--- src/rtl/ram_stream_pkg.sv ---
// Shared widths and types for the RAM read-side streamer.
package ram_stream_pkg;
   localparam int DEF_ADDR_WIDTH = 10;
   localparam int DEF_DATA_WIDTH = 32;
   localparam int DEPTH          = 1 << DEF_ADDR_WIDTH;

   typedef logic [DEF_ADDR_WIDTH-1:0] addr_t;
   typedef logic [DEF_DATA_WIDTH-1:0] data_t;
   typedef logic [DEF_ADDR_WIDTH:0]   count_t;
endpackage

--- src/rtl/stream_fifo2.sv ---
// Two-entry output FIFO; push and pop may coincide even when full.
module stream_fifo2 #(
   parameter int DATA_WIDTH = 32
) (
   input  logic                  clk_i,
   input  logic                  rst_ni,
   input  logic                  push_i,
   input  logic                  pop_i,
   input  logic [DATA_WIDTH-1:0] data_i,
   output logic [DATA_WIDTH-1:0] data_o,
   output logic [1:0]            cnt_o
);
   logic [1:0][DATA_WIDTH-1:0] mem_q;
   logic                       wp_q, rp_q;
   logic [1:0]                 cnt_q;

   always_ff @(posedge clk_i or negedge rst_ni) begin
      if (!rst_ni) begin
         mem_q <= '0;
         wp_q  <= 1'b0;
         rp_q  <= 1'b0;
         cnt_q <= 2'd0;
      end else begin
         if (push_i) begin
            mem_q[wp_q] <= data_i;
            wp_q        <= ~wp_q;
         end
         if (pop_i) rp_q <= ~rp_q;
         case ({push_i, pop_i})
            2'b10:   cnt_q <= cnt_q + 2'd1;
            2'b01:   cnt_q <= cnt_q - 2'd1;
            default: cnt_q <= cnt_q;
         endcase
      end
   end

   assign data_o = mem_q[rp_q];
   assign cnt_o  = cnt_q;
endmodule

--- src/rtl/ram_read_streamer.sv ---
// Reads words back from the writer's circular RAM in write order and streams
// them out on valid/ready, with occupancy and sticky overflow flags.
module ram_read_streamer
   import ram_stream_pkg::*;
#(
   parameter int ADDR_WIDTH = DEF_ADDR_WIDTH,
   parameter int DATA_WIDTH = DEF_DATA_WIDTH
) (
   input  logic                  clk,
   input  logic                  rst,
   input  logic                  wr_en,
   output logic                  rd_en,
   output logic [ADDR_WIDTH-1:0] rd_addr,
   input  logic [DATA_WIDTH-1:0] ram_rdata,
   output logic [DATA_WIDTH-1:0] out_data,
   output logic                  out_valid,
   input  logic                  out_ready,
   output logic [ADDR_WIDTH:0]   count,
   output logic                  empty,
   output logic                  full,
   output logic                  overflow
);
   localparam logic [ADDR_WIDTH:0] FULL_CNT = {1'b1, {ADDR_WIDTH{1'b0}}};

   logic [ADDR_WIDTH-1:0] rd_ptr_q, rd_ptr_d;
   logic [ADDR_WIDTH:0]   count_q, count_d;
   logic                  inflight_q;
   logic                  overflow_q, overflow_d;
   logic [1:0]            buf_cnt;
   logic [2:0]            occ;
   logic                  pop, wr_acc;

   // Credit: buffered + in-flight words after this cycle's pop must stay
   // below two, so the 2-entry FIFO can never be overrun.
   always_comb begin
      pop        = out_valid & out_ready;
      occ        = {1'b0, buf_cnt} + {2'b00, inflight_q} - {2'b00, pop};
      rd_en      = (count_q != '0) && (occ < 3'd2);
      wr_acc     = wr_en && (!full || rd_en);
      count_d    = count_q;
      if (wr_acc && !rd_en)      count_d = count_q + (ADDR_WIDTH+1)'(1);
      else if (!wr_acc && rd_en) count_d = count_q - (ADDR_WIDTH+1)'(1);
      rd_ptr_d   = rd_en ? rd_ptr_q + ADDR_WIDTH'(1) : rd_ptr_q;
      overflow_d = overflow_q | (wr_en & full & ~rd_en);
   end

   always_ff @(posedge clk or negedge rst) begin
      if (!rst) begin
         rd_ptr_q   <= '0;
         count_q    <= '0;
         inflight_q <= 1'b0;
         overflow_q <= 1'b0;
      end else begin
         rd_ptr_q   <= rd_ptr_d;
         count_q    <= count_d;
         inflight_q <= rd_en;
         overflow_q <= overflow_d;
      end
   end

   stream_fifo2 #(.DATA_WIDTH(DATA_WIDTH)) u_fifo (
      .clk_i  (clk),
      .rst_ni (rst),
      .push_i (inflight_q),
      .pop_i  (pop),
      .data_i (ram_rdata),
      .data_o (out_data),
      .cnt_o  (buf_cnt)
   );

   assign out_valid = (buf_cnt != 2'd0);
   assign rd_addr   = rd_ptr_q;
   assign count     = count_q;
   assign empty     = (count_q == '0);
   assign full      = (count_q == FULL_CNT);
   assign overflow  = overflow_q;
endmodule

--- config.mk ---
export PLATFORM = ihp-sg13g2
export DESIGN_NAME = ram_read_streamer
export DESIGN_NICKNAME = d
export VERILOG_FILES = /design/src/rtl/ram_stream_pkg.sv /design/src/rtl/stream_fifo2.sv /design/src/rtl/ram_read_streamer.sv
export SDC_FILE = /design/constraint.sdc
export NUM_CORES = 1
export LEC_CHECK = 0
export BUFFER_PORTS_ARGS = -buffer_cell sg13g2_buf_2
export CAP_MARGIN = 0
export CORE_ASPECT_RATIO = 2
export CORE_MARGIN = 20
export CORE_UTILIZATION = 59
export DETAILED_ROUTE_END_ITERATION = 16
export HOLD_SLACK_MARGIN = 0.08
export MAX_ROUTING_LAYER = Metal4
export PLACE_DENSITY = 0.87
export SETUP_SLACK_MARGIN = 0.4
export SYNTH_ARGS = -nofsm -noshare
export SYNTH_HDL_FRONTEND = slang
export SYNTH_SLANG_ARGS = --single-unit
--- constraint.sdc ---
create_clock -name clk -period 2 [get_ports clk]
set_clock_uncertainty 0.1 [all_clocks]
set_input_delay 0.4 -clock clk [delete_from_list [all_inputs] [get_ports clk]]
set_output_delay 0.4 -clock clk [all_outputs]
set_load 0.02 [all_outputs]
==> results of run 1 <==
==> worst paths after layout <==
kind | startpoint | end | slack (ns)
min in group asynchronous | rst | count[8]$_DFFE_PN0P_ | 0.25
max | inflight_q$_DFF_PN0_ | rd_en | 0.39
min | rd_addr[9]$_DFFE_PN0P_ | rd_addr[9]$_DFFE_PN0P_ | 0.18
min reg2reg | rd_addr[9]$_DFFE_PN0P_ | rd_addr[9]$_DFFE_PN0P_ | 0.18
max reg2reg | inflight_q$_DFF_PN0_ | rd_addr[6]$_DFFE_PN0P_ | 0.45
max in group asynchronous | rst | u_fifo.mem_q[13]$_DFFE_PN0P_ | 1.03
==> cells by family after synthesis <==
| logic type | Yosys count |
|---|---|
| compound gates | 17 |
| flops | 91 |
| mux | 97 |
| simple gates | 69 |
| buf+inv | 26 |
| xor+xnor | 22 |
==> layout make-up <==
cell class | count | area, um2
flip-flops and latches | 91 | 4469
multi-input cells | 205 | 2987
fillers | 468 | 2861
repair buffers | 145 | 1286
clock buffers | 17 | 749.3
inverters | 8 | 43.55
clock inverters | 5 | 27.22
==> worst max-delay path: stages, from the launching register on <==
cell and delay (ns):
dfrbpq_1 0.24, nand2b_1 0.13, and2_1 0.15, nor3_2 0.17, buf_8 0.12
==> stage by stage <==
step	total power (uW)	hold WS [ns]	cells
finish	8779	0.1781	471
global route	9171	0.1757	471
CTS	8783	0.1825	466
detailed placement	6947	0.1747	435
global placement	6849	0.1698	435
floorplan	6028	0.1660	322
==> power groups by stage <==
stage | logic (uW) | clock network [uW] | registers (uW)
2_1_floorplan | 1960 | 0 | 4070
6_report | 2950 | 1730 | 4100
3_5_place_dp | 2820 | 0 | 4130
4_1_cts | 2930 | 1760 | 4100
3_3_place_gp | 2760 | 0 | 4080
5_1_grt | 3180 | 1830 | 4170
==> cells in the mapped netlist <==
cell | number | area share (%)
mux2_1 | 97 | 23
nor4_2 | 2 | 0.57
a21oi_2 | 1 | 0.19
and4_1 | 3 | 0.57
buf_1 | 12 | 1.1
nor3_1 | 5 | 0.59
or4_1 | 3 | 0.57
inv_1 | 8 | 0.57
nand2b_1 | 4 | 0.47
buf_8 | 4 | 1.2
nand4_1 | 6 | 0.85
nor2b_1 | 2 | 0.24
a22oi_1 | 6 | 0.85
o21ai_1 | 1 | 0.12
a21oi_1 | 7 | 0.83
nor2_1 | 5 | 0.47
and3_1 | 4 | 0.66
xnor2_1 | 20 | 3.8
and2_1 | 11 | 1.3
dfrbpq_1 | 91 | 58
nor3_2 | 2 | 0.43
nand3_1 | 8 | 0.94
xor2_1 | 2 | 0.38
nand2_1 | 9 | 0.85
a21o_1 | 1 | 0.17
a221oi_1 | 1 | 0.19
nor4_1 | 3 | 0.43
buf_4 | 2 | 0.38
nand3b_1 | 2 | 0.33
==> state kept, by name (all words and copies together) (netlist names) <==
signal / flops
u_fifo.mem_q: 64
count: 11
inflight_q: 1
overflow: 1
u_fifo.rp_q: 1
u_fifo.wp_q: 1
rd_addr: 10
u_fifo.cnt_o: 2
==> timing repair <==
| item | in CTS | in global routing |
|---|---|---|
| hold endpoints to repair | 0 | 0 |
| pin swaps | 5 | 4 |
| setup endpoints to repair | 32 | 19 |
| gates resized for setup | 10 | 8 |
| gates cloned | 0 | 0 |
| setup buffers | 9 | 5 |
==> layer usage <==
metal	track usage (%)	wire [um]	vias to the layer above
Metal1	-	-	1525
Metal2	24.01	8341	1375
Metal3	11.45	5530	102
Metal4	0.2747	571	0
Metal5	-	0	-
==> flow_summary.yaml, run 1 <==
worst_setup_path:
  worstSetupPathType: "register to output port"
  crit_fanout: 8
  cp.required_ns: 1.50
  reg2reg_depth: 8
  endpoint_kind: "output port"
  cp.arrival_ns: 1.11
  startpoint_type: "register"
sta:
  drv_fanout: 1
  setup_violations: 0
  hold_violations: 0
  worst_pin_slew_ns: 0.4053
  fin_crit_sh_pct: 80.27
  tns_ns: 0
  slew_violations: 0
  rsz0062_at_grt: "true"
  max_freq_mhz: 622.9
  setup_ws_ns: 0.3947
  layout_min_cycle_time_ns: 1.605
  relSlewSlack_pct: 83.84
clock_network:
  clock-sinks: 91
  cts-root-buf: "buf_8"
  clkLatencyLatePin_ns: 0.29
  cts_made_buffers: 17
  clk_pin_slew_worst_paths_ns: 0.03
  clock_path_buffers: 2
  htreeDepth: 4
  cts_tree: "done"
  cts.hold.buffers_added: 0
place:
  place_area_um2: 8593
  place_hpwl_um: 11290
  dp_worst_setup_slack_ns: 0.3671
  numPortBuffers: 93
  gp_routability_congestion: 0.7017
global_routing:
  grt_max_degree: 17
  grt_pass1_vias: 3192
  grt_overflow_total: 0
  grt.total_usage_pct: 11.87
  grt_pass1_wl_um: 22200
  grt_antenna_before_repair: 0
job:
  maxCapViolations: 0
yosys:
  ys_warn_count: 1
  syn-cell-area_um2: 7682
  ys_ff_latch: 91
  syn_avg_cell_area_um2: 23.86
  yosysSeqAreaShare_pct: 58.03
  synth_comb_area_leader: "multiplexers"
  syn_nets: 358
  synth_xor_area_share_pct: 4.157
  synth-simple-area-share_pct: 9.259
  muxShareOfSynthArea_pct: 22.91
  synth_compound_area_share_pct: 2.335
  yosysUniqueCellTypes: 29
  syn_inst: 322
worst_hold_path:
  whs_path_depth: 1
  hp-class: "register to register"
die:
  core_um2: 12420
  rows: 41
  start_util_pct: 61.84
  die_x_um: 120.7
  pin_count: 94
  dieArea_um2: 24300
  tap_cells: 0
  die_height_um: 201.4
power:
  leakage_uw: 0.2625
  ir_worst_vdd_v: 0.01357
  p_seq_share_pct: 46.7
  switching_power_uw: 2320
  p_comb_share_pct: 33.6
  power_density_nw_per_um2: 918.1
  pwr-share-clk_pct: 19.7
  power.internal_uw: 6459
  p_sw_share_pct: 26.43
layout:
  final_common_cell: "mux2_1"
  layout_common_cells: "mux2_1 (97), buf_2 (94), dfrbpq_1 (85), buf_1 (46), xnor2_1 (20)"
  synthToLayoutAreaGrowth_pct: 24.47
  nets: 504
  antenna-diode-count: 0
  fin_area_um2: 9562
  postLayoutCoreUtil_pct: 76.97
  final_layout_size_suffix_gt1_share_pct: 27.81
detailed_routing:
  wl_um: 14440
  drc: 0
  vias: 3002
  route.detailed.wl_per_inst_um: 30.66
  drtPass1Iterations: 4
  drt_iter0_markers: 184
  viasPerCell: 6.374
  postRouteAntennaNets: 0
status:
  failed_checks: "max-fanout violations"
  status: "finished, violations left"
Note: power is estimated with default switching activity, not from simulation.
==> inputs of run 2 (changes only) <==
--- a/config.mk
+++ b/config.mk
@@ -5,15 +5,16 @@
 export SDC_FILE = /design/constraint.sdc
 export NUM_CORES = 1
 export LEC_CHECK = 0
+export ABC_AREA = 1
 export BUFFER_PORTS_ARGS = -buffer_cell sg13g2_buf_2
 export CAP_MARGIN = 0
 export CORE_ASPECT_RATIO = 2
 export CORE_MARGIN = 20
-export CORE_UTILIZATION = 59
+export CORE_UTILIZATION = 55
 export DETAILED_ROUTE_END_ITERATION = 16
 export HOLD_SLACK_MARGIN = 0.08
 export MAX_ROUTING_LAYER = Metal4
-export PLACE_DENSITY = 0.87
+export PLACE_DENSITY = 0.82
 export SETUP_SLACK_MARGIN = 0.4
 export SYNTH_ARGS = -nofsm -noshare
 export SYNTH_HDL_FRONTEND = slang
==> constraint.sdc (replaced) <==
create_clock -name clk -period 1.49 [get_ports clk]
set_clock_uncertainty 0.1 [all_clocks]
set_input_delay 0.298 -clock clk [delete_from_list [all_inputs] [get_ports clk]]
set_output_delay 0.298 -clock clk [all_outputs]
set_load 0.02 [all_outputs]
==> run 2 against run 1 <==
Effect of this change:
- the run ends with max-fanout violations, negative setup slack unresolved
- critical path depth grew 15
- clock power rose by 45%
- die area increased by 6.9%
- sequential cell count unchanged
- clock-buffer cell count is 10 higher
- utilization is 12 points higher
- setup slack worse by 0.97 ns
- synthesized area rose by 2.0%
- non-clock buffer count grew 106
- register-to-register slack got worse by 1.0 ns
- critical path type is now register to register
- largest cell class unchanged
==> flow_summary.yaml, run 2 <==
status:
  status: "finished, violations left"
  failed_checks: "max-fanout violations, negative setup slack"
power:
  power_density_nw_per_um2: 1295
  power_uw: 15700
  leakage_uw: 0.2496
  ir_worst_vdd_v: 0.01387
yosys:
  ys_ff_latch: 91
  yosysUniqueCellTypes: 26
  syn_avg_cell_area_um2: 17.23
  syn_nets: 491
  muxShareOfSynthArea_pct: 7.407
  yosysSeqAreaShare_pct: 56.88
  syn_inst: 455
  synth-simple-area-share_pct: 15.14
  synth_compound_area_share_pct: 10.90
  synth_xor_area_share_pct: 3.889
  synth_top_area_share_pct: 56.88
  ys_warn_count: 1
  syn-cell-area_um2: 7838
  yosysTopAreaCell: "dfrbpq_1"
  yosysMostFrequentCell: "dfrbpq_1"
  synth_comb_area_leader: "simple AND/OR/NAND/NOR gates"
  ys.flop_type: "dfrbpq_1"
  synth.area.top_cells: "dfrbpq_1 (57%), o21ai_1 (9.4%), nand2_1 (7.7%), mux2_1 (7.4%), inv_1 (3.5%)"
  synthTopCellsByCount: "dfrbpq_1 (91), nand2_1 (83), o21ai_1 (81), inv_1 (51), mux2_1 (32)"
detailed_routing:
  wl_um: 22190
  metal2_length_um: 12670
  dr_wl_metal3_um: 7524
  vias: 4500
  routed-wl-metal4_um: 1993
  route.detailed.wl_per_inst_um: 30.90
  drtPass1Iterations: 5
  viasPerCell: 6.267
  drc: 0
  drt_iter0_markers: 380
  postRouteAntennaNets: 0
die:
  start_util_pct: 57.41
  tap_cells: 0
  die_x_um: 124.4
  dieArea_um2: 25980
  pin_count: 94
  die_height_um: 208.8
  core_um2: 13650
  rows: 43
worst_setup_path:
  cp.arrival_ns: 2.15
  cp.required_ns: 1.57
  crit_start: "count[3]$_DFFE_PN0P_"
  r2r_setup_slack_ns: -0.58
  worstSetupPathType: "register to register"
  r2r_start: "count[3]$_DFFE_PN0P_"
  crit_fanout: 3
  cp-endpoint: "count[9]$_DFFE_PN0P_"
  regToRegEndpoint: "count[9]$_DFFE_PN0P_"
  startpoint_type: "register"
  endpoint_kind: "register"
  reg2reg_depth: 19
layout:
  fillerInstances: 366
  antenna-diode-count: 0
  layout_common_cells: "buf_1 (88), buf_2 (87), o21ai_1 (81), dfrbpq_1 (78), nand2_1 (71)"
  nets: 741
  fin_area_um2: 12120
  final_layout_size_suffix_gt1_share_pct: 35.38
  synthToLayoutAreaGrowth_pct: 54.58
  final_common_cell: "buf_1"
  top_register: "u_fifo.mem_q"
  largest_register_ffs: 64
global_routing:
  grt.total_usage_pct: 14.76
  grt_pass1_wl_um: 30280
  grt_antenna_before_repair: 0
  grt_max_degree: 17
  grt_pass1_vias: 4118
  grt_overflow_total: 0
sta:
  tns_ns: -5.361
  rsz0062_at_grt: "true"
  hold_violations: 0
  slew_violations: 0
  max_freq_mhz: 483.1
  layout_min_cycle_time_ns: 2.070
  relSlewSlack_pct: 89.92
  drv_fanout: 1
  fin_crit_sh_pct: 138.9
  setup_ws_ns: -0.5798
  setup_violations: 19
  worst_pin_slew_ns: 0.2529
job:
  maxCapViolations: 0
place:
  place_hpwl_um: 12690
  place_area_um2: 9482
  gp_routability_congestion: 0.6717
  numPortBuffers: 93
worst_hold_path:
  hp-class: "input port to register"
clock_network:
  clkLatencyLatePin_ns: 0.29
  htreeDepth: 4
  clk_pin_slew_worst_paths_ns: 0.03
  cts_tree: "done"
  clock-sinks: 91
  cts-root-buf: "buf_8"
  clock_path_buffers: 2
  cts_made_buffers: 17
run 2: changes by cell type in the layout (fill, tap and decap cells not counted), sizes merged, moves of 8 or more:
cell   change
buf      +111
inv       +47
nand2     +81
nor2b      +8
and2       -9
o21ai     +80
nor2      +13
mux2      -65
run 2: cells by family (layout without fill, tap and decap cells):
group                     after synthesis  after routing
muxes                                  32             32
xor gates and xnor gates               21             21
AOI/OAI and AO/OA                      93             93
and+or+nand+nor                       143            143
buffers and inverters                  75            338
DFF                                    91             91
run 2: through the flow:
stage | cells | hold slack, ns | util, % | setup WS [ns]
floorplan | 455 | 0.1637 | - | -0.3733
global placement | 637 | 0.1700 | 69.45 | -0.3963
detailed placement | 637 | 0.1748 | 69.45 | -0.5031
CTS | 699 | 0.08002 | 83.95 | -0.4047
global route | 718 | 0.08880 | 88.74 | -0.6856
finish | 718 | 0.09599 | 88.74 | -0.5798
run 2: area by class of cell:
cell class                 count  area, um2  area share, %
inverter                      55      330.2          2.725
multi-input combinational    289       3037          25.07
sequential                    91       4482          36.99
clock buffer                  27      821.9          6.783
timing repair buffer         251       3418          28.21
clock inverter                 5      27.22         0.2246
run 2: routing by layer:
layer,part of all wire [%],track usage (%),vias to the layer above
Metal1,-,-,2068
Metal2,57,31.30,2166
Metal3,34,12.71,266
Metal4,9.0,0.9030,0
Metal5,0,-,-
run 2: worst min-delay path by stage:
stage / cells after the start / end / from / slack, ns
final: 3 / u_fifo.mem_q[51]$_DFFE_PN0P_ / ram_rdata[19] / 0.1
after global placement: 1 / rd_addr[9]$_DFFE_PN0P_ / rd_addr[9]$_DFFE_PN0P_ / 0.17
after floorplan: 1 / u_fifo.wp_q$_DFFE_PN0P_ / u_fifo.wp_q$_DFFE_PN0P_ / 0.16
after detailed placement: 2 / overflow$_DFF_PN0_ / overflow$_DFF_PN0_ / 0.17
after CTS: 3 / u_fifo.mem_q[51]$_DFFE_PN0P_ / ram_rdata[19] / 0.08
after global routing: 3 / u_fifo.mem_q[51]$_DFFE_PN0P_ / ram_rdata[19] / 0.09
run 2: report_power, final:
part	internal, uW	switching [uW]	total [uW]
combinational	4160	3520	7680
clock	1690	809	2500
sequential	4990	516	5510
run 2: timing repair:
item | CTS | global route
setup buffers | 25 | 19
gates resized for setup | 99 | 73
endpoints found under the hold margin | 6 | 0
pin swaps | 9 | 20
setup endpoints to repair | 98 | 118
hold buffers | 5 | 0
run 2: worst max-delay path, stage by stage, from the launching register on:
cell and delay, ns:
dfrbpq_2 0.19, nor2_2 0.11, and2_1 0.13, nand3_1 0.12, buf_1 0.10, buf_2 0.08
a21oi_2 0.06, nand3_1 0.14, a21oi_2 0.14, nor2b_2 0.06, nand2_2 0.05, buf_1 0.08
nand3_1 0.09, nand4_1 0.08, nand2_2 0.07, nand3_1 0.07, nand3_1 0.14, nand2_2 0.08
nand2_2 0.06, nand2_2 0.03
